The PDK used here is ASAP7 with modified .lib files: the timing, capacitance and power values were changed, while the .lef, .gds and wire RC files are unchanged. All results below are for the modified .lib, and differ from what the original PDK gives.

--- config.mk ---
export PLATFORM = asap7
export DESIGN_NAME = imem_boot_loader
export DESIGN_NICKNAME = d
export VERILOG_FILES = /design/src/rtl/imem_boot_loader.sv
export SDC_FILE = /design/constraint.sdc
export NUM_CORES = 1
export LEC_CHECK = 0
export BUFFER_PORTS_ARGS = -buffer_cell BUFx4_ASAP7_75t_R
export CAP_MARGIN = 20
export CORE_MARGIN = 1.2
export CORE_UTILIZATION = 47
export CORNER = TC
export DETAILED_ROUTE_END_ITERATION = 10
export PLACE_DENSITY = 0.68
export SYNTH_ARGS = -nofsm -noshare
export SYNTH_HDL_FRONTEND = slang
export SYNTH_SLANG_ARGS = --single-unit
export TC_NLDM_LIB_FILES = /design/modified/asap7sc7p5t_AO_RVT_TT_nldm_211120.lib /design/modified/asap7sc7p5t_INVBUF_RVT_TT_nldm_220122.lib /design/modified/asap7sc7p5t_OA_RVT_TT_nldm_211120.lib /design/modified/asap7sc7p5t_SIMPLE_RVT_TT_nldm_211120.lib /design/modified/asap7sc7p5t_SEQ_RVT_TT_nldm_220123.lib
export TNS_END_PERCENT = 1
--- constraint.sdc ---
# times in ps, capacitances in fF
create_clock -name clk_i -period 290 [get_ports clk_i]
set_input_delay 14.5 -clock clk_i [delete_from_list [all_inputs] [get_ports clk_i]]
set_output_delay 14.5 -clock clk_i [all_outputs]
set_load 1 [all_outputs]
--- src/rtl/imem_boot_loader.sv ---
// imem_boot_loader: streams a little-endian word-count-prefixed program image into instruction memory
// and holds the CPU in reset until the image is complete; re-arms when the CPU halts.
//
// Parameter:
//   ADDR_WIDTH     instruction-memory word-address width (capacity 2**ADDR_WIDTH words)
// Optional feature macro:
//   IMEM_LOADER_CKSUM_EN   adds a trailing 32-bit checksum word (wrapping sum of the payload)
// Ports:
//   clk_i          system clock, rising edge
//   reset_i        synchronous active-high reset
//   in_valid_i     byte-stream valid
//   in_data_i      byte-stream data
//   in_ready_o     byte accepted when in_valid_i && in_ready_o
//   imem_we_o      one-cycle instruction-memory write strobe
//   imem_addr_o    word address being written
//   imem_wdata_o   assembled word being written
//   cpu_reset_o    CPU reset, low only while running
//   halt_i         CPU halt flag, re-arms the loader
//   load_done_o    high while the CPU runs
//   load_err_o     sticky error, cleared only by reset
module imem_boot_loader #(
    parameter int ADDR_WIDTH = 10
) (
    input  logic                  clk_i,
    input  logic                  reset_i,
    input  logic                  in_valid_i,
    input  logic [7:0]            in_data_i,
    output logic                  in_ready_o,
    output logic                  imem_we_o,
    output logic [ADDR_WIDTH-1:0] imem_addr_o,
    output logic [31:0]           imem_wdata_o,
    output logic                  cpu_reset_o,
    input  logic                  halt_i,
    output logic                  load_done_o,
    output logic                  load_err_o
);
`ifdef IMEM_LOADER_CKSUM_EN
    typedef enum logic [2:0] {HDR, LOAD, RUN, ERR, CKSUM} state_e;
`else
    typedef enum logic [2:0] {HDR, LOAD, RUN, ERR} state_e;
`endif
    localparam logic [32:0] CAP = 33'(1) << ADDR_WIDTH;
    state_e                state_q;
    logic [1:0]            cnt_q;
    logic [23:0]           word_q;
    logic [ADDR_WIDTH:0]   n_q;
    logic [ADDR_WIDTH:0]   idx_q;
    logic                  in_ready_q;
    logic                  imem_we_q;
    logic [ADDR_WIDTH-1:0] imem_addr_q;
    logic [31:0]           imem_wdata_q;
    logic                  cpu_reset_q;
    logic                  load_done_q;
    logic                  load_err_q;
`ifdef IMEM_LOADER_CKSUM_EN
    logic [31:0]           sum_q;
`endif
    logic                  accept;
    logic                  last_byte;
    logic [31:0]           word_d;
    logic [ADDR_WIDTH:0]   idx_d;
    assign accept    = in_valid_i && in_ready_q;
    assign last_byte = accept && cnt_q == 2'd3;
    // Earlier bytes are shifted down so the fourth byte completes the LE word at the top.
    assign word_d    = {in_data_i, word_q};
    assign idx_d     = idx_q + (ADDR_WIDTH+1)'(1);
    always_ff @(posedge clk_i) begin
        if (reset_i) begin
            state_q      <= HDR;
            cnt_q        <= '0;
            word_q       <= '0;
            n_q          <= '0;
            idx_q        <= '0;
            in_ready_q   <= 1'b1;
            imem_we_q    <= 1'b0;
            imem_addr_q  <= '0;
            imem_wdata_q <= '0;
            cpu_reset_q  <= 1'b1;
            load_done_q  <= 1'b0;
            load_err_q   <= 1'b0;
`ifdef IMEM_LOADER_CKSUM_EN
            sum_q        <= '0;
`endif
        end else begin
            imem_we_q   <= 1'b0;
            // Accepting states re-open after a write strobe; transitions below override.
            in_ready_q  <= state_q != RUN && state_q != ERR;
            // Registered, so the CPU leaves reset one cycle after RUN is entered.
            cpu_reset_q <= !(state_q == RUN && !halt_i);
            if (accept) begin
                cnt_q  <= cnt_q + 2'd1;
                word_q <= {in_data_i, word_q[23:8]};
            end
            case (state_q)
                HDR: begin
`ifdef IMEM_LOADER_CKSUM_EN
                    sum_q <= '0;
`endif
                    if (last_byte) begin
                        if ({1'b0, word_d} > CAP) begin
                            state_q    <= ERR;
                            in_ready_q <= 1'b0;
                            load_err_q <= 1'b1;
                        end else if (word_d == '0) begin
`ifdef IMEM_LOADER_CKSUM_EN
                            state_q     <= CKSUM;
`else
                            state_q     <= RUN;
                            in_ready_q  <= 1'b0;
                            load_done_q <= 1'b1;
`endif
                        end else begin
                            state_q <= LOAD;
                            n_q     <= word_d[ADDR_WIDTH:0];
                            idx_q   <= '0;
                        end
                    end
                end
                LOAD: begin
                    if (last_byte) begin
                        imem_we_q    <= 1'b1;
                        imem_addr_q  <= idx_q[ADDR_WIDTH-1:0];
                        imem_wdata_q <= word_d;
                        idx_q        <= idx_d;
                        in_ready_q   <= 1'b0;
`ifdef IMEM_LOADER_CKSUM_EN
                        sum_q        <= sum_q + word_d;
                        if (idx_d == n_q) state_q <= CKSUM;
`else
                        if (idx_d == n_q) begin
                            state_q     <= RUN;
                            load_done_q <= 1'b1;
                        end
`endif
                    end
                end
`ifdef IMEM_LOADER_CKSUM_EN
                CKSUM: begin
                    if (last_byte) begin
                        in_ready_q <= 1'b0;
                        if (word_d == sum_q) begin
                            state_q     <= RUN;
                            load_done_q <= 1'b1;
                        end else begin
                            state_q    <= ERR;
                            load_err_q <= 1'b1;
                        end
                    end
                end
`endif
                RUN: begin
                    if (halt_i) begin
                        state_q     <= HDR;
                        in_ready_q  <= 1'b1;
                        load_done_q <= 1'b0;
                        cnt_q       <= '0;
                        idx_q       <= '0;
                    end
                end
                ERR: ;
                default: state_q <= ERR;
            endcase
        end
    end
    assign in_ready_o   = in_ready_q;
    assign imem_we_o    = imem_we_q;
    assign imem_addr_o  = imem_addr_q;
    assign imem_wdata_o = imem_wdata_q;
    assign cpu_reset_o  = cpu_reset_q;
    assign load_done_o  = load_done_q;
    assign load_err_o   = load_err_q;
endmodule
--- asap7_excerpts/config.mk ---
# Some lines of asap7/config.mk
# The design's config.mk overrides what is set with ?=.
export DONT_USE_CELLS          = *x1p*_ASAP7* *xp*_ASAP7*
export DONT_USE_CELLS          += SDF* ICG*
export MIN_ROUTING_LAYER       ?= M2
export MIN_CLK_ROUTING_LAYER   ?= M4
export MAX_ROUTING_LAYER       ?= M7
--- asap7_excerpts/tech.lef ---
# Some lines of asap7/lef/asap7_tech_1x_201209.lef
LAYER M1
  TYPE ROUTING ;
  DIRECTION VERTICAL ;
  PITCH 0.036 ;
  WIDTH 0.018 ;
END M1
LAYER M2
  TYPE ROUTING ;
  DIRECTION HORIZONTAL ;
  WIDTH 0.018 ;
  PITCH 0.045 0.036 ;
END M2
LAYER M3
  TYPE ROUTING ;
  DIRECTION VERTICAL ;
  PITCH 0.036 ;
  WIDTH 0.018 ;
END M3
LAYER M4
  TYPE ROUTING ;
  DIRECTION HORIZONTAL ;
  PITCH 0.048 ;
  WIDTH 0.024 ;
END M4
LAYER M5
  TYPE ROUTING ;
  DIRECTION VERTICAL ;
  PITCH 0.048 ;
  WIDTH 0.024 ;
END M5
LAYER M6
  TYPE ROUTING ;
  DIRECTION HORIZONTAL ;
  PITCH 0.064 ;
  WIDTH 0.032 ;
END M6
LAYER M7
  TYPE ROUTING ;
  DIRECTION VERTICAL ;
  PITCH 0.064 ;
  WIDTH 0.032 ;
  TYPE ROUTING ;
  DIRECTION VERTICAL ;
END M7
# Some lines of asap7/lef/asap7sc7p5t_28_R_1x_220121a.lef
SITE asap7sc7p5t
  CLASS CORE ;
  SIZE 0.054 BY 0.270 ;
END asap7sc7p5t
--- asap7_excerpts/setRC.tcl ---
# Some lines of asap7/setRC.tcl
# Resistance in kohm and capacitance in fF, per um of wire. Final timing uses extracted values instead.
set_layer_rc -layer M2 -resistance 4.62311E-02 -capacitance 1.84542E-01
set_layer_rc -layer M3 -resistance 3.63251E-02 -capacitance 1.53955E-01
set_layer_rc -layer M4 -resistance 2.03083E-02 -capacitance 1.89434E-01
set_layer_rc -layer M5 -resistance 1.93005E-02 -capacitance 1.71593E-01
set_layer_rc -layer M6 -resistance 1.18619E-02 -capacitance 1.76146E-01
set_layer_rc -layer M7 -resistance 1.25311E-02 -capacitance 1.47030E-01
set_wire_rc -signal -resistance 3.23151E-02 -capacitance 1.73323E-01
set_wire_rc -clock -resistance 5.13971E-02 -capacitance 1.44549E-01
--- asap7_excerpts/modified/cells.lib ---
/* Modified .lib (not the original ASAP7 values) */
/* An excerpt, not the whole library; the values are the modified ones that the flow read. It holds,
   for a selection of cell families, the type with the most total area after synthesis (run 1). It
   also covers part of the worst setup path after layout (run 1). Some of that path's arcs have
   their delay table, with only the index points near the path's slews and loads. Of an arc's
   conditions, only those that set its delay on the path are kept. Further tables are examples, with
   their first few index points only. All files have the units and conditions of the first. Other
   cells, attributes and tables are omitted. */
/* /design/modified/asap7sc7p5t_AO_RVT_TT_nldm_211120.lib (modified) */
library (asap7sc7p5t_AO_RVT_TT_nldm_211120) {
  delay_model : table_lookup;
  capacitive_load_unit (1,ff);
  leakage_power_unit : "1pW";
  time_unit : "1ps";
  voltage_unit : "1V";
  nom_voltage : 0.7;
  lu_table_template (delay_template_7x7_x1) {
    variable_1 : input_net_transition;
    variable_2 : total_output_net_capacitance;
  }
  cell (AO21x1_ASAP7_75t_R) {
    area : 0.08748;
    leakage_power () {
      value : 64.3065;
    }
    pin (Y) {
      direction : output;
      function : "(A1 * A2) + (B)";
      timing () {
        related_pin : "A1";
        timing_sense : positive_unate;
        timing_type : combinational;
        cell_rise (delay_template_7x7_x1) {
          index_1 ("5, 10, 20");
          index_2 ("0.72, 1.44, 2.88");
          values ( \
            "16.1554, 19.3262, 25.0881", \
            "17.2288, 20.3982, 26.1547", \
            "19.2007, 22.3734, 28.1416" \
          );
        }
      }
    }
    pin (A1) {
      direction : input;
      capacitance : 0.505983;
      rise_capacitance : 0.505983;
      fall_capacitance : 0.498206;
    }
    pin (A2) {
      direction : input;
      capacitance : 0.518718;
      rise_capacitance : 0.518718;
      fall_capacitance : 0.518345;
    }
    pin (B) {
      direction : input;
      capacitance : 0.519371;
      rise_capacitance : 0.513704;
      fall_capacitance : 0.519371;
    }
  }
}
/* /design/modified/asap7sc7p5t_INVBUF_RVT_TT_nldm_220122.lib (modified) */
library (asap7sc7p5t_INVBUF_RVT_TT_nldm_211120) {
  lu_table_template (delay_template_7x7_x1) {
    variable_1 : input_net_transition;
    variable_2 : total_output_net_capacitance;
  }
  cell (BUFx2_ASAP7_75t_R) {
    area : 0.0729;
    leakage_power () {
      value : 76.3986;
    }
    pin (Y) {
      direction : output;
      function : "A";
      timing () {
        related_pin : "A";
        timing_sense : positive_unate;
        timing_type : combinational;
        cell_rise (delay_template_7x7_x1) {
          index_1 ("5, 10, 20");
          index_2 ("1.44, 2.88, 5.76");
          values ( \
            "17.3105, 20.6996, 26.8069", \
            "19.1276, 22.4455, 28.6647", \
            "22.4298, 25.7702, 31.8505" \
          );
        }
      }
    }
    pin (A) {
      direction : input;
      capacitance : 0.427423;
      rise_capacitance : 0.427423;
      fall_capacitance : 0.427384;
    }
  }
  cell (INVx1_ASAP7_75t_R) {
    area : 0.04374;
    leakage_power () {
      value : 43.485;
    }
    pin (Y) {
      direction : output;
      function : "!A";
      timing () {
        related_pin : "A";
        timing_sense : negative_unate;
        timing_type : combinational;
        cell_rise (delay_template_7x7_x1) {
          index_1 ("5, 10, 20");
          index_2 ("0.72, 1.44");
          values ( \
            "4.21336, 6.00316", \
            "5.30661, 7.0857", \
            "7.07185, 9.31385" \
          );
        }
      }
    }
    pin (A) {
      direction : input;
      capacitance : 0.694319;
      rise_capacitance : 0.694319;
      fall_capacitance : 0.694005;
    }
  }
}
/* /design/modified/asap7sc7p5t_OA_RVT_TT_nldm_211120.lib (modified) */
library (asap7sc7p5t_OA_RVT_TT_nldm_211120) {
  lu_table_template (delay_template_7x7_x1) {
    variable_1 : input_net_transition;
    variable_2 : total_output_net_capacitance;
  }
  power_lut_template (power_template_7x7_x1) {
    variable_1 : input_transition_time;
    variable_2 : total_output_net_capacitance;
  }
  cell (OA211x2_ASAP7_75t_R) {
    area : 0.11664;
    leakage_power () {
      value : 87.1453;
    }
    pin (Y) {
      direction : output;
      function : "(A1 * B * C) + (A2 * B * C)";
      timing () {
        related_pin : "B";
        timing_sense : positive_unate;
        timing_type : combinational;
        when : "(A1 * !A2 * C)";
        cell_rise (delay_template_7x7_x1) {
          index_1 ("20, 40");
          index_2 ("1.44, 2.88, 5.76");
          values ( \
            "27.8018, 31.5692, 37.8624", \
            "32.1004, 35.7984, 42.1274" \
          );
        }
      }
      internal_power () {
        related_pin : "C";
        when : "(!A1 * A2 * B)";
        rise_power (power_template_7x7_x1) {
          index_1 ("5, 10, 20");
          index_2 ("1.44, 2.88");
          values ( \
            "0.167855, 0.173368", \
            "0.166097, 0.171735", \
            "0.164845, 0.17005" \
          );
        }
      }
    }
    pin (A1) {
      direction : input;
      capacitance : 0.527139;
      rise_capacitance : 0.521773;
      fall_capacitance : 0.527139;
    }
    pin (A2) {
      direction : input;
      capacitance : 0.558261;
      rise_capacitance : 0.557983;
      fall_capacitance : 0.558261;
    }
    pin (B) {
      direction : input;
      capacitance : 0.425317;
      rise_capacitance : 0.425317;
      fall_capacitance : 0.418553;
    }
    pin (C) {
      direction : input;
      capacitance : 0.43681;
      rise_capacitance : 0.43681;
      fall_capacitance : 0.427524;
    }
  }
}
/* /design/modified/asap7sc7p5t_SIMPLE_RVT_TT_nldm_211120.lib (modified) */
library (asap7sc7p5t_SIMPLE_RVT_TT_nldm_211120) {
  lu_table_template (delay_template_7x7_x1) {
    variable_1 : input_net_transition;
    variable_2 : total_output_net_capacitance;
  }
  power_lut_template (power_template_7x7_x1) {
    variable_1 : input_transition_time;
    variable_2 : total_output_net_capacitance;
  }
  cell (AND4x1_ASAP7_75t_R) {
    area : 0.10206;
    leakage_power () {
      value : 43.3001;
    }
    pin (Y) {
      direction : output;
      function : "(A * B * C * D)";
      timing () {
        related_pin : "C";
        timing_sense : positive_unate;
        timing_type : combinational;
        cell_rise (delay_template_7x7_x1) {
          index_1 ("10, 20");
          index_2 ("2.88, 5.76");
          values ( \
            "33.0235, 42.856", \
            "34.4751, 44.2998" \
          );
        }
      }
    }
    pin (A) {
      direction : input;
      capacitance : 0.677867;
      rise_capacitance : 0.676548;
      fall_capacitance : 0.677867;
    }
    pin (B) {
      direction : input;
      capacitance : 0.629874;
      rise_capacitance : 0.629874;
      fall_capacitance : 0.616933;
    }
    pin (C) {
      direction : input;
      capacitance : 0.626207;
      rise_capacitance : 0.626207;
      fall_capacitance : 0.611143;
    }
    pin (D) {
      direction : input;
      capacitance : 0.647268;
      rise_capacitance : 0.647268;
      fall_capacitance : 0.632474;
    }
  }
  cell (NAND2x1_ASAP7_75t_R) {
    area : 0.08748;
    leakage_power () {
      value : 90.3231;
    }
    pin (Y) {
      direction : output;
      function : "(!A) + (!B)";
      timing () {
        related_pin : "B";
        timing_sense : negative_unate;
        timing_type : combinational;
        cell_rise (delay_template_7x7_x1) {
          index_1 ("40, 80, 160");
          index_2 ("0.72, 1.44, 2.88");
          values ( \
            "17.9537, 22.7374, 30.1851", \
            "24.3942, 31.0035, 41.0929", \
            "33.8312, 42.7143, 56.5826" \
          );
        }
      }
      internal_power () {
        related_pin : "B";
        rise_power (power_template_7x7_x1) {
          index_1 ("5, 10");
          index_2 ("0.72, 1.44, 2.88");
          values ( \
            "0.176444, 0.183463, 0.189148", \
            "0.169503, 0.175002, 0.181363" \
          );
        }
      }
    }
    pin (A) {
      direction : input;
      capacitance : 1.0595;
      rise_capacitance : 1.0595;
      fall_capacitance : 1.02075;
    }
    pin (B) {
      direction : input;
      capacitance : 1.05965;
      rise_capacitance : 1.05806;
      fall_capacitance : 1.05965;
    }
  }
  cell (NOR2x1_ASAP7_75t_R) {
    area : 0.08748;
    leakage_power () {
      value : 39.3901;
    }
    pin (Y) {
      direction : output;
      function : "(!A * !B)";
      timing () {
        related_pin : "A";
        timing_sense : negative_unate;
        timing_type : combinational;
        cell_rise (delay_template_7x7_x1) {
          index_1 ("5, 10");
          index_2 ("0.72, 1.44, 2.88");
          values ( \
            "5.12787, 6.67802, 9.73183", \
            "5.95863, 7.52101, 10.5907" \
          );
        }
      }
    }
    pin (A) {
      direction : input;
      capacitance : 1.08147;
      rise_capacitance : 1.04084;
      fall_capacitance : 1.08147;
    }
    pin (B) {
      direction : input;
      capacitance : 1.09855;
      rise_capacitance : 1.09855;
      fall_capacitance : 1.09589;
    }
  }
  cell (OR2x2_ASAP7_75t_R) {
    area : 0.08748;
    leakage_power () {
      value : 115.643;
    }
    pin (Y) {
      direction : output;
      function : "(A) + (B)";
    }
    pin (A) {
      direction : input;
      capacitance : 0.380038;
      rise_capacitance : 0.371594;
      fall_capacitance : 0.380038;
    }
    pin (B) {
      direction : input;
      capacitance : 0.390573;
      rise_capacitance : 0.390573;
      fall_capacitance : 0.389669;
    }
  }
  cell (OR4x1_ASAP7_75t_R) {
    area : 0.10206;
    pin (Y) {
      direction : output;
      function : "(A) + (B) + (C) + (D)";
      timing () {
        related_pin : "D";
        timing_sense : positive_unate;
        timing_type : combinational;
        cell_fall (delay_template_7x7_x1) {
          index_1 ("10, 20");
          index_2 ("11.52, 23.04, 46.08");
          values ( \
            "52.9963, 78.262, 128.336", \
            "54.2566, 79.519, 129.586" \
          );
        }
      }
    }
    pin (A) {
      direction : input;
      capacitance : 0.447131;
      rise_capacitance : 0.447131;
      fall_capacitance : 0.444373;
    }
    pin (B) {
      direction : input;
      capacitance : 0.413891;
      rise_capacitance : 0.405806;
      fall_capacitance : 0.413891;
    }
    pin (C) {
      direction : input;
      capacitance : 0.410833;
      rise_capacitance : 0.402772;
      fall_capacitance : 0.410833;
    }
    pin (D) {
      direction : input;
      capacitance : 0.425424;
      rise_capacitance : 0.416094;
      fall_capacitance : 0.425424;
    }
  }
  cell (XNOR2x1_ASAP7_75t_R) {
    area : 0.17496;
    pin (Y) {
      direction : output;
      function : "(A * B) + (!A * !B)";
      timing () {
        related_pin : "B";
        timing_sense : positive_unate;
        timing_type : combinational;
        when : "A";
        cell_rise (delay_template_7x7_x1) {
          index_1 ("20, 40");
          index_2 ("1.44, 2.88");
          values ( \
            "21.8746, 25.0088", \
            "25.2378, 28.4685" \
          );
        }
      }
    }
    pin (A) {
      direction : input;
      capacitance : 1.12447;
      rise_capacitance : 1.09991;
      fall_capacitance : 1.12447;
    }
    pin (B) {
      direction : input;
      capacitance : 1.1221;
      rise_capacitance : 1.11403;
      fall_capacitance : 1.1221;
    }
  }
  cell (XNOR2x2_ASAP7_75t_R) {
    area : 0.16038;
    leakage_power () {
      value : 219.979;
    }
    pin (Y) {
      direction : output;
      function : "(A * B) + (!A * !B)";
    }
    pin (A) {
      direction : input;
      capacitance : 0.719765;
      rise_capacitance : 0.716611;
      fall_capacitance : 0.719765;
    }
    pin (B) {
      direction : input;
      capacitance : 0.695858;
      rise_capacitance : 0.695858;
      fall_capacitance : 0.61847;
    }
  }
}
/* /design/modified/asap7sc7p5t_SEQ_RVT_TT_nldm_220123.lib (modified) */
library (asap7sc7p5t_SEQ_RVT_TT_nldm_220123) {
  lu_table_template (delay_template_7x7) {
    variable_1 : input_net_transition;
    variable_2 : total_output_net_capacitance;
  }
  power_lut_template (passive_power_template_7x1) {
    variable_1 : input_transition_time;
  }
  cell (DFFHQNx1_ASAP7_75t_R) {
    area : 0.2916;
    leakage_power () {
      value : 167.708;
    }
    pin (QN) {
      direction : output;
      function : "IQN";
      timing () {
        related_pin : "CLK";
        timing_sense : non_unate;
        timing_type : rising_edge;
        cell_rise (delay_template_7x7) {
          index_1 ("20, 40");
          index_2 ("1.44, 2.88, 5.76");
          values ( \
            "45.3995, 51.7493, 62.3948", \
            "49.7219, 56.0762, 66.7183" \
          );
        }
      }
    }
    pin (CLK) {
      direction : input;
      capacitance : 0.360799;
      rise_capacitance : 0.360595;
      fall_capacitance : 0.360799;
      internal_power () {
        when : "(!D * !QN)";
        fall_power (passive_power_template_7x1) {
          index_1 ("5, 10, 20");
          values ( \
            "0.659913, 0.655966, 0.649182" \
          );
        }
      }
    }
    pin (D) {
      direction : input;
      capacitance : 0.424705;
      rise_capacitance : 0.424705;
      fall_capacitance : 0.422337;
    }
    ff (IQN,IQNN) {
      clocked_on : "CLK";
      next_state : "!D";
    }
  }
}
The following results are with the modified .lib, not the original.
; Cells and area after synthesis (run 1), for the excerpt's cell types
[synth_cells_by_type]
columns = cell_type, n, area_um2
row1 = DFFHQNx1, 97, 28.285
row2 = OA211x2, 81, 9.448
row3 = NAND2x1, 57, 4.986
row4 = INVx1, 92, 4.024
row5 = AO21x1, 35, 3.062
row6 = BUFx2, 32, 2.333
row7 = OR2x2, 24, 2.100
row8 = XNOR2x2, 8, 1.283
row9 = OR4x1, 9, 0.919
row10 = NOR2x1, 10, 0.875
row11 = AND4x1, 7, 0.714
row12 = XNOR2x1, 2, 0.350
row13 = other types (19), 72, 8.223
row14 = all cells, 526, 66.601

; Worst setup path after layout (run 1), arc by arc
; Extracted parasitics: loads include the wires, and delays are computed at the effective capacitance, not at the whole load.
[layout_path_start]
kind = register -> register
launch_clock_arrival_ps = 64.1
[layout_arcs]
columns = cell_type, arc, edges, wire_delay_in_ps, in_slew_ps, output_load_fF, cell_delay_ps
row1 = DFFHQNx1, CLK -> QN, rise -> rise, 0.0, 25.6, 1.47, 46.7
row2 = AND4x1, D -> Y, rise -> rise, 0.1, 19.9, 1.12, 27.4
row3 = AND4x1, C -> Y, rise -> rise, 0.2, 14.4, 2.98, 33.9
row4 = XNOR2x1, B -> Y, rise -> rise, 0.3, 27.8, 1.85, 24.1
row5 = NAND2x1, A -> Y, rise -> fall, 0.1, 22.5, 0.49, 10.2
row6 = OR4x1, D -> Y, fall -> fall, 0.0, 12.5, 14.61, 58.2
row7 = NAND2x1, B -> Y, fall -> rise, 3.2, 77.1, 0.73, 24.0
row8 = OA211x2, B -> Y, rise -> rise, 0.1, 25.3, 0.56, 26.7
[layout_capture]
t_arrival_ps = 319.1
required_time_ps = 343.8
setup_slack_ps = 24.7

The following results are with the modified .lib, not the original.
==> results of run 1 <==
[worst paths after layout]
| check | slack [ps] | end |
|---|---|---|
| setup reg to reg | 25 | n_q[1]$_SDFFE_PP0P_ |
| hold / removal | 5 | word_q[16]$_SDFFE_PP0P_ |
| hold reg to reg | 45 | load_done_o$_SDFFE_PP0P_ |
| setup / recovery | 25 | n_q[1]$_SDFFE_PP0P_ |
[metal layers]
layer	vias up	track usage (%)
M1	1859	-
M2	2491	16.3
M3	244	16.1
M4	60	3.03
M5	2	2.74
M6	0	0
M7	-	0
[power by group]
part	total [mW]	internal (mW)	switching, mW
sequential	0.470	0.463	0.00619
clock	0.184	0.0714	0.113
combinational	0.0553	0.0249	0.0303
total	0.709	0.560	0.149
[final cells by class]
type	count	area, sq um
Fill cell	704	61.6
Multi-Input combinational cell	297	30.9
Sequential cell	97	28.3
Timing Repair Buffer	86	8.31
Inverter	92	4.02
Tap cell	86	2.51
Clock buffer	11	1.31
Clock inverter	5	0.335
[flip-flops by register name (all words and copies together) (netlist names)]
| register | count |
|---|---|
| cnt_q | 2 |
| cpu_reset_o | 1 |
| idx_q | 11 |
| imem_addr_o | 10 |
| imem_wdata_o | 32 |
| imem_we_o | 1 |
| in_ready_o | 1 |
| load_done_o | 1 |
| load_err_o | 1 |
| n_q | 11 |
| state_q | 2 |
| word_q | 24 |
[critical path, cell delays in order (launching register included)]
cell	delay, ps
DFFHQNx1	47
AND4x1	27
AND4x1	34
XNOR2x1	24
NAND2x1	10
OR4x1	58
NAND2x1	24
OA211x2	27
[synthesized netlist by cell type (2+ instances only)]
cell type / instances / share of area, %
AOI21x1: 12 / 2.1
OA21x2: 5 / 0.77
BUFx4f: 2 / 0.35
AND4x1: 7 / 1.1
AND3x1: 7 / 0.92
BUFx6f: 5 / 1.1
NAND2x1: 57 / 7.5
INVx1: 92 / 6.0
DFFHQNx1: 97 / 42
XNOR2x1: 2 / 0.53
AO21x1: 35 / 4.6
OR3x1: 15 / 2.0
OAI21x1: 2 / 0.35
OR2x2: 24 / 3.2
AND2x2: 5 / 0.66
OR4x1: 9 / 1.4
BUFx2: 32 / 3.5
NOR2x1: 10 / 1.3
NAND3x1: 2 / 0.48
XOR2x2: 4 / 0.96
AND5x1: 3 / 0.53
AOI211x1: 2 / 0.53
OA211x2: 81 / 14
OAI22x1: 2 / 0.44
XNOR2x2: 8 / 1.9
[cell usage in the layout, fill, tap and decap left out, types with 7 or more instances in the layout]
cell,count
AND3x1,7
AND4x1,7
AO21x1,35
AOI21x1,12
BUFx2,17
BUFx3,9
BUFx4,67
DFFHQNx1,97
INVx1,93
NAND2x1,57
NOR2x1,10
OA211x2,81
OR2x2,24
OR3x1,15
OR4x1,9
XNOR2x2,8
[timing repair]
item,4_1_cts,5_1_grt
hold endpoints to repair,23,2
setup buffers,0,0
hold buffers,14,2
[kinds of logic (layout without fill, tap and decap cells)]
logic type	count (synthesis)	in the layout	share of synthesized area, %
and+or+nand+nor	142	142	19.6
buffers and inverters	132	194	11.1
AOI/OAI and AO/OA	141	141	23.4
DFF	97	97	42.5
xor gates and xnor gates	14	14	3.42
[stage by stage]
| step | area (sq um) | instances | util (%) | total power [mW] | hold slack [ps] |
|---|---|---|---|---|---|
| finish | 75.7 | 674 | 55.1 | 0.709 | 5.05 |
| global route | 75.7 | 674 | 55.1 | 0.728 | 0.418 |
| CTS | 75.5 | 672 | 55.0 | 0.712 | 2.75 |
| detailed placement | 72.9 | 642 | 53.1 | 0.541 | 44.9 |
| global placement | 72.9 | 642 | 53.1 | 0.540 | 45.8 |
| floorplan | 66.6 | 526 | - | 0.531 | 32.6 |
==> reports/results.ini, run 1 <==
[clock_network]
h-tree-depth = 3
clk_latency_ps = 65
clock_path_buffers = 2
ctsRootBufferMaster = BUFx4
cts_tree = built
cts.clk_slew.worst_paths_ps = 26
cts_made_buffers = 9
cts-resized-gates = 0
clkSinkCount = 97

[grt]
grt_pass1_wl_microns = 2110
grt_max_degree = 49
grt_use_total_pct = 7.83
grt_pass1_vias = 4412
gr-total-overflow = 0

[floorplan]
initial_core_util_pct = 48.5
top_level_ports = 59
die_h_microns = 14.3
core_sq_um = 137
row_count = 43
dieArea_sq_um = 205
die_w_microns = 14.3

[placed_design]
gp_congestion = 0.534
dpl_worst_slack_ps = 28.3
io_buffers = 58
hpwl_microns = 915

[route]
drt_iter0_drc = 188
routed_wl_microns = 1290
vias_per_cell = 6.91
dr.pass1.iters = 6
ant_nets = 0
wl_m3_microns = 651
dr_total_vias = 4656
drt-m2-wl_microns = 486
dr_wl_m4_microns = 100
drc = 0
wl_per_cell_microns = 1.91

[yosys]
ys_seq_area_share_pct = 42.5
syn_area_per_cell_sq_um = 0.127
netlist_instances = 526
ys_types = 31
synth_flop_cell = DFFHQNx1
syn_area_sq_um = 66.6
synthArstFlopShare_pct = 0
syn-num-nets = 538
ys_ff_latch = 97
synth_warnings = 1

[outcome]
status = completed

[sta]
clock_skew_ps = 4.34
drv_slew = 0
fin_tns_setup_ps = 0
finalHoldViolCount = 0
post-route-min-period_ps = 265
fin_ws_ps = 24.7
rsz0062_at_grt = no
max_freq_mhz = 3770
worst_pin_slew_ps = 103
setup_viol = 0
relSlewSlack_pct = 67.8
min_period_over_period_pct = 91.5

[setup_path]
rr_startpoint = word_q[4]$_SDFFE_PP0P_
cp_max_fo = 16
start_kind = register
cp-end-kind = register
r2r_cells = 7
worstSetupStartpoint = word_q[4]$_SDFFE_PP0P_
critPathRequiredTime_ps = 344
critPathArrivalTime_ps = 319
crit_type = reg2reg

[pwr]
ir_worst_vdd_mv = 3.77
static-leakage-power_nw = 53.1
power.density_nw_per_um2 = 9370

[finish]
layout.nets = 595
drive_gt1_share_pct = 39.1
antenna_cells = 0
areaGrowthSynthToFinish_pct = 13.6

[min_path]
hold_path.class = in2reg
min_path_cells = 3
worstHoldStart = in_data_i[0]

[flow_run]
drv_cap = 0

No activity file was read; power rests on OpenSTA's default activity.
==> inputs of run 2 (changes only) <==
--- a/config.mk
+++ b/config.mk
@@ -5,13 +5,12 @@
 export SDC_FILE = /design/constraint.sdc
 export NUM_CORES = 1
 export LEC_CHECK = 0
-export BUFFER_PORTS_ARGS = -buffer_cell BUFx4_ASAP7_75t_R
 export CAP_MARGIN = 20
 export CORE_MARGIN = 1.2
 export CORE_UTILIZATION = 47
 export CORNER = TC
 export DETAILED_ROUTE_END_ITERATION = 10
-export PLACE_DENSITY = 0.68
+export DONT_BUFFER_PORTS = 1
 export SYNTH_ARGS = -nofsm -noshare
 export SYNTH_HDL_FRONTEND = slang
 export SYNTH_SLANG_ARGS = --single-unit
==> constraint.sdc (replaced) <==
# times in ps, capacitances in fF
create_clock -name clk_i -period 320 [get_ports clk_i]
set_input_delay 16 -clock clk_i [delete_from_list [all_inputs] [get_ports clk_i]]
set_output_delay 16 -clock clk_i [all_outputs]
set_load 1 [all_outputs]
The following results are with the modified .lib, not the original.
==> run 2 against run 1 <==
Worst hold slack worse by 1.7 ps. Via count fell by 3.7%. First-iteration DRC count is 21% lower. Final area is 6.3% lower. Combinational power decreased by 13%. Global-route usage fell by 0.23 points. Sequential power is 9.4% lower. Sequential cell count unchanged. Clock skew shrank 0.29 ps. Maximum frequency shrank 3.5%. Setup slack better by 20 ps.
==> reports/results.ini, run 2 (synthesis gave the netlist of run 1 again) <==
[route]
drc = 0  ; unchanged
dr_wl_m4_microns = 89  ; was 100 microns
wl_m3_microns = 624  ; was 651 microns
wl_per_cell_microns = 2.03  ; was 1.91 microns
vias_per_cell = 7.15  ; was 6.91
ant_nets = 0  ; unchanged
dr_total_vias = 4483  ; was 4656
drt-m2-wl_microns = 512  ; was 486 microns
top_layer_used = M5
routed_wl_microns = 1270  ; was 1290 microns
dr.pass1.iters = 4  ; was 6
drt_iter0_drc = 149  ; was 188

[flow_run]
drv_cap = 0  ; unchanged

[grt]
grt_pass1_wl_microns = 2030  ; was 2110 microns
grt_pass1_vias = 4093  ; was 4412
grt_use_total_pct = 7.60  ; was 7.83%
grt_max_degree = 80  ; was 49
gr-total-overflow = 0  ; unchanged

[clock_network]
ctsRootBufferMaster = BUFx4  ; unchanged
h-tree-depth = 3  ; unchanged
clk_latency_ps = 64  ; was 65 ps
clkSinkCount = 97  ; unchanged
clock_path_buffers = 2  ; unchanged
cts_made_buffers = 9  ; unchanged
ctsHoldBuffers = 33  ; was 14
cts_tree = built  ; unchanged
cts.clk_slew.worst_paths_ps = 25  ; was 26 ps
postCtsSetupRepairBufs = 0  ; unchanged
cts-resized-gates = 0  ; unchanged

[pwr]
totalPowerFinal_mw = 0.671  ; was 0.709 mW
ir_worst_vdd_mv = 3.71  ; was 3.77 mV
power.density_nw_per_um2 = 9460  ; was 9370 nW/um^2
static-leakage-power_nw = 46.7  ; was 53.1 nW

[setup_path]
start_kind = register  ; unchanged
rr_startpoint = word_q[0]$_SDFFE_PP0P_  ; was word_q[4]$_SDFFE_PP0P_
r2r_cells = 7  ; unchanged
reg2reg_to = n_q[7]$_SDFFE_PP0P_  ; was n_q[1]$_SDFFE_PP0P_
cp_slowest_stage_delay_ps = 59  ; was 58 ps
critPathArrivalTime_ps = 328  ; was 319 ps
critPathRequiredTime_ps = 373  ; was 344 ps
cp_num_buf_inv = 0  ; unchanged
worstSetupStartpoint = word_q[0]$_SDFFE_PP0P_  ; was word_q[4]$_SDFFE_PP0P_
cp_cell_sequence = AND4x1 > AND4x1 > XNOR2x1 > NAND2x1 > OR4x1 > NAND2x1 > OA211x2  ; unchanged
cp_slowest_cell = OR4x1  ; unchanged
cp_max_fo = 16  ; unchanged
crit_family = simple AND/OR/NAND/NOR gates  ; unchanged
cp-endpoint = n_q[7]$_SDFFE_PP0P_  ; was n_q[1]$_SDFFE_PP0P_
r2r_setup_slack_ps = 45  ; was 25 ps
crit_type = reg2reg  ; unchanged
cp_num_cells = 7  ; unchanged
cp-end-kind = register  ; unchanged

[floorplan]
die_w_microns = 14.3  ; unchanged
initial_core_util_pct = 48.5  ; unchanged
dieArea_sq_um = 205  ; unchanged
die_h_microns = 14.3  ; unchanged
row_count = 43  ; unchanged
top_level_ports = 59  ; unchanged
core_sq_um = 137  ; unchanged

[sta]
finalHoldViolCount = 0  ; unchanged
clock_skew_ps = 4.05  ; was 4.34 ps
fin_tns_setup_ps = 0  ; unchanged
drv_slew = 0  ; unchanged
min_period_over_period_pct = 85.9  ; was 91.5%
post-route-min-period_ps = 275  ; was 265 ps
relSlewSlack_pct = 54.6  ; was 67.8%
rsz0062_at_grt = no  ; unchanged
worst_pin_slew_ps = 145  ; was 103 ps
max_freq_mhz = 3640  ; was 3770 MHz
setup_viol = 0  ; unchanged

[finish]
final_common_cell = DFFHQNx1  ; unchanged
regArea_sq_um = 28.3  ; unchanged
fin_util_pct = 51.6  ; was 55.1%
largest_reg_flops = 32  ; unchanged
antenna_cells = 0  ; unchanged
final_cells = 627  ; was 674
areaGrowthSynthToFinish_pct = 6.46  ; was 13.6%
layout.nets = 548  ; was 595
multiInputGateArea_sq_um = 30.9  ; unchanged
num-fill-cells = 744  ; was 704
drive_gt1_share_pct = 33.8  ; was 39.1%
mostFrequentLayoutCells = 97 x DFFHQNx1, 93 x INVx1, 81 x OA211x2, 57 x NAND2x1  ; was 97 x DFFHQNx1, 93 x INVx1, 81 x OA211x2, 67 x BUFx4, 57 x NAND2x1

[placed_design]
hpwl_microns = 864  ; was 915 microns
gp_congestion = 0.556  ; was 0.534
dp_cells = 577  ; was 642
io_buffers = 0  ; was 58

[outcome]
status = completed  ; unchanged

[min_path]
min_path_cells = 6  ; was 3
hold_path.class = in2reg  ; unchanged

==> run 2: worst min path at each step <==
stage / startpoint / to / slack, ps
6_report: in_data_i[4] / load_done_o$_SDFFE_PP0P_ / 3
5_1_grt: in_data_i[4] / load_done_o$_SDFFE_PP0P_ / 0.6
4_1_cts: in_data_i[4] / word_q[20]$_SDFFE_PP0P_ / 0.03
3_5_place_dp: reset_i / idx_q[0]$_SDFFE_PP0P_ / 14
3_3_place_gp: reset_i / idx_q[0]$_SDFFE_PP0P_ / 14
2_1_floorplan: in_data_i[0] / word_q[16]$_SDFFE_PP0P_ / 34
==> run 2: worst register-to-register path: stages, from the launching register on <==
cell and delay [ps]:
DFFHQNx1 58, AND4x1 29, AND4x1 33, XNOR2x1 24
NAND2x1 10, OR4x1 59, NAND2x1 26, OA211x2 26
==> run 2: layout make-up <==
class | count | area share (%)
multi-input cells | 297 | 43.6
flip-flops and latches | 97 | 39.9
inverters | 92 | 5.68
repair buffers | 39 | 4.28
well taps | 86 | 3.54
clock buffers | 14 | 2.88
clock inverters | 2 | 0.144
==> run 2: routing by layer <==
metal	GRT usage, %	vias up
M1	-	1767
M4	2.40	48
M7	0	-
M3	15.4	219
M2	16.3	2449
M5	2.84	0
M6	0	0
==> run 2: per-stage QoR <==
| step | hold slack (ps) | cell area [sq um] | setup WS (ps) |
|---|---|---|---|
| finish | 3.34 | 70.9 | 45.1 |
| global route | 0.571 | 70.9 | 36.5 |
| CTS | 0.0335 | 70.8 | 45.1 |
| detailed placement | 14.1 | 66.3 | 45.7 |
| global placement | 14.0 | 66.3 | 51.1 |
| floorplan | 34.1 | 66.6 | 55.7 |
==> run 2: report_power, final <==
group	switching, mW	total [mW]	internal, mW
Combinational	0.0264	0.0483	0.0220
Sequential	0.00613	0.426	0.420
Clock	0.0980	0.197	0.0986
Total	0.130	0.671	0.541
==> inputs of run 3 (changes only) <==
--- a/config.mk
+++ b/config.mk
@@ -7,7 +7,7 @@
 export LEC_CHECK = 0
 export CAP_MARGIN = 20
 export CORE_MARGIN = 1.2
-export CORE_UTILIZATION = 47
+export CORE_UTILIZATION = 43
 export CORNER = TC
 export DETAILED_ROUTE_END_ITERATION = 10
 export DONT_BUFFER_PORTS = 1
The following results are with the modified .lib, not the original.
==> run 3 against run 2 <==
Clock skew up 0.46 ps. Clock-buffer cell count down 2. Setup slack worse by 2.4 ps. Largest power group unchanged. Wire length up 3.1%. Global-route usage down 0.35 points. Power down 3.6%. Final area down 0.21%. Maximum frequency down 0.88%.
==> reports/results.ini, run 3 (synthesis gave the netlist of run 1 again) <==
[route]
routed_wl_microns = 1310  ; was 1270 microns
drt_iter0_drc = 149  ; unchanged
drt-m2-wl_microns = 518  ; was 512 microns
wl_per_cell_microns = 2.08  ; was 2.03 microns
vias_per_cell = 7.07  ; was 7.15
ant_nets = 0  ; unchanged
dr_total_vias = 4468  ; was 4483
drc = 0  ; unchanged
wl_m3_microns = 655  ; was 624 microns
dr_wl_m4_microns = 84  ; was 89 microns
dr.pass1.iters = 3  ; was 4

[setup_path]
cp_common_cell = AND4x1
rr_startpoint = word_q[0]$_SDFFE_PP0P_  ; unchanged
critPathRequiredTime_ps = 380  ; was 373 ps
r2r_cells = 8  ; was 7
cp_cell_sequence = AND4x1 > AND4x1 > XNOR2x1 > AND4x1 > OA21x2 > OA21x2 > NOR2x1 > BUFx2  ; was AND4x1 > AND4x1 > XNOR2x1 > NAND2x1 > OR4x1 > NAND2x1 > OA211x2
cp_slowest_stage_delay_ps = 59  ; about the same
r2r_setup_slack_ps = 43  ; was 45 ps
cp_max_fo = 12  ; was 16
crit_type = reg2reg  ; unchanged
reg2reg_to = idx_q[0]$_SDFFE_PP0P_  ; was n_q[7]$_SDFFE_PP0P_
cp-end-kind = register  ; unchanged
cp_slowest_cell = DFFHQNx1  ; was OR4x1
critPathArrivalTime_ps = 337  ; was 328 ps
start_kind = register  ; unchanged

[placed_design]
gp_congestion = 0.563  ; was 0.556
hpwl_microns = 905  ; was 864 microns
dpl_worst_slack_ps = 45.1  ; was 45.7 ps
io_buffers = 0  ; unchanged

[outcome]
status = completed  ; unchanged

[finish]
areaGrowthSynthToFinish_pct = 6.24  ; was 6.46%
final_common_cell = DFFHQNx1  ; unchanged
layout.nets = 549  ; was 548
drive_gt1_share_pct = 33.8  ; about the same
mostFrequentLayoutCells = 97 x DFFHQNx1, 94 x INVx1, 81 x OA211x2, 57 x NAND2x1  ; was 97 x DFFHQNx1, 93 x INVx1, 81 x OA211x2, 57 x NAND2x1
antenna_cells = 0  ; unchanged
largest_reg_flops = 32  ; unchanged

[grt]
grt_pass1_vias = 4273  ; was 4093
grt_pass1_wl_microns = 2090  ; was 2030 microns
gr-total-overflow = 0  ; unchanged
grt_use_total_pct = 7.26  ; was 7.60%
grt_max_degree = 69  ; was 80

[sta]
finalHoldViolCount = 0  ; unchanged
min_period_over_period_pct = 86.7  ; was 85.9%
relSlewSlack_pct = 62.4  ; was 54.6%
fin_ws_ps = 42.7  ; was 45.1 ps
worst_pin_slew_ps = 120  ; was 145 ps
max_freq_mhz = 3610  ; was 3640 MHz
setup_viol = 0  ; unchanged
hold_ws_ps = 5.95  ; was 3.34 ps
post-route-min-period_ps = 277  ; was 275 ps
clock_skew_ps = 4.51  ; was 4.05 ps
drv_slew = 0  ; unchanged
rsz0062_at_grt = no  ; unchanged
fin_tns_setup_ps = 0  ; unchanged

[clock_network]
clock_path_buffers = 2  ; unchanged
cts.clk_slew.worst_paths_ps = 26  ; was 25 ps
clkSinkCount = 97  ; unchanged
clk_latency_ps = 64  ; about the same
ctsRootBufferMaster = BUFx4  ; unchanged
cts_tree = built  ; unchanged
h-tree-depth = 3  ; unchanged
cts_made_buffers = 9  ; unchanged
cts-resized-gates = 0  ; unchanged

[pwr]
power.share.clock_pct = 26.6  ; was 29.3%
p_sw_mw = 0.132  ; was 0.130 mW
pwr-share-seq_pct = 65.9  ; was 63.5%
p_comb_share_pct = 7.5  ; was 7.2%
p_sw_share_pct = 20.4  ; was 19.4%
power.density_nw_per_um2 = 9140  ; was 9460 nW/um^2
internal_power_mw = 0.515  ; was 0.541 mW
ir_worst_vdd_mv = 2.06  ; was 3.71 mV
static-leakage-power_nw = 46.5  ; was 46.7 nW

[flow_run]
drv_cap = 0  ; unchanged

[min_path]
min_path_cells = 3  ; was 6
hold_path.class = in2reg  ; unchanged
worstHoldStart = in_valid_i  ; was in_data_i[4]
worstHoldEndpoint = cnt_q[0]$_SDFF_PP0_  ; was load_done_o$_SDFFE_PP0P_

[floorplan]
initial_core_util_pct = 44.3  ; was 48.5%
core_sq_um = 150  ; was 137 sq um
die_w_microns = 14.8  ; was 14.3 microns
die_h_microns = 14.8  ; was 14.3 microns
row_count = 45  ; was 43
dieArea_sq_um = 220  ; was 205 sq um
top_level_ports = 59  ; unchanged

==> run 3: cell count changes in the layout (fill, tap and decap cells not counted), sizes merged <==
cell / change
BUF: -1
INV: +2
==> run 3: routing by layer <==
metal	share of wire [%]	vias to the layer above	GRT usage (%)
M3	50	190	14.9
M7	0	-	0
M1	-	1767	-
M4	6.4	61	2.26
M2	39	2450	15.0
M5	4.2	0	3.07
M6	0	0	0
==> run 3: how the worst max path moves through the flow <==
stage	endpoint	slack [ps]	startpoint	cells past startpoint
floorplan	n_q[7]$_SDFFE_PP0P_	56	word_q[0]$_SDFFE_PP0P_	9
global placement	n_q[4]$_SDFFE_PP0P_	52	word_q[0]$_SDFFE_PP0P_	7
detailed placement	n_q[4]$_SDFFE_PP0P_	45	word_q[0]$_SDFFE_PP0P_	7
CTS	idx_q[0]$_SDFFE_PP0P_	45	word_q[0]$_SDFFE_PP0P_	8
global route	n_q[4]$_SDFFE_PP0P_	35	word_q[0]$_SDFFE_PP0P_	7
finish	idx_q[0]$_SDFFE_PP0P_	43	word_q[0]$_SDFFE_PP0P_	8
==> run 3: worst max-delay path: cells and delay by family (launching register included) <==
kind | cells | cell delay (ps)
AO/OA/AOI/OAI | 2 | 69
AND/OR/NAND/NOR | 4 | 101
buffers and inverters | 1 | 19
XOR/XNOR | 1 | 24
flip-flops | 1 | 59
==> run 3: power by group through the flow <==
| stage | sequential (mW) | combinational [mW] | clock [mW] |
|---|---|---|---|
| floorplan | 0.442 | 0.0384 | 0 |
| CTS | 0.426 | 0.0481 | 0.175 |
| finish | 0.426 | 0.0486 | 0.172 |
| detailed placement | 0.444 | 0.0394 | 0 |
| global route | 0.426 | 0.0512 | 0.185 |
| global placement | 0.444 | 0.0391 | 0 |
==> run 3: area by class of cell <==
type / instances / area (sq um)
fillers: 781 / 79.5
multi-input cells: 297 / 30.9
flip-flops and latches: 97 / 28.3
inverters: 92 / 4.02
repair buffers: 40 / 3.18
well taps: 90 / 2.62
clock buffers: 12 / 1.52
clock inverters: 4 / 0.219
==> run 3: through the flow <==
stage,cells,utilization [%],power (mW),cell area [sq um]
floorplan,526,-,0.481,66.6
global placement,582,44.3,0.483,66.5
detailed placement,582,44.3,0.483,66.5
CTS,630,47.0,0.649,70.6
global route,632,47.1,0.663,70.8
finish,632,47.1,0.647,70.8
==> run 3: what timing repair did <==
| item | CTS | global route |
|---|---|---|
| setup buffers | 0 | 0 |
| hold buffers | 32 | 2 |
| endpoints found under the hold margin | 59 | 2 |
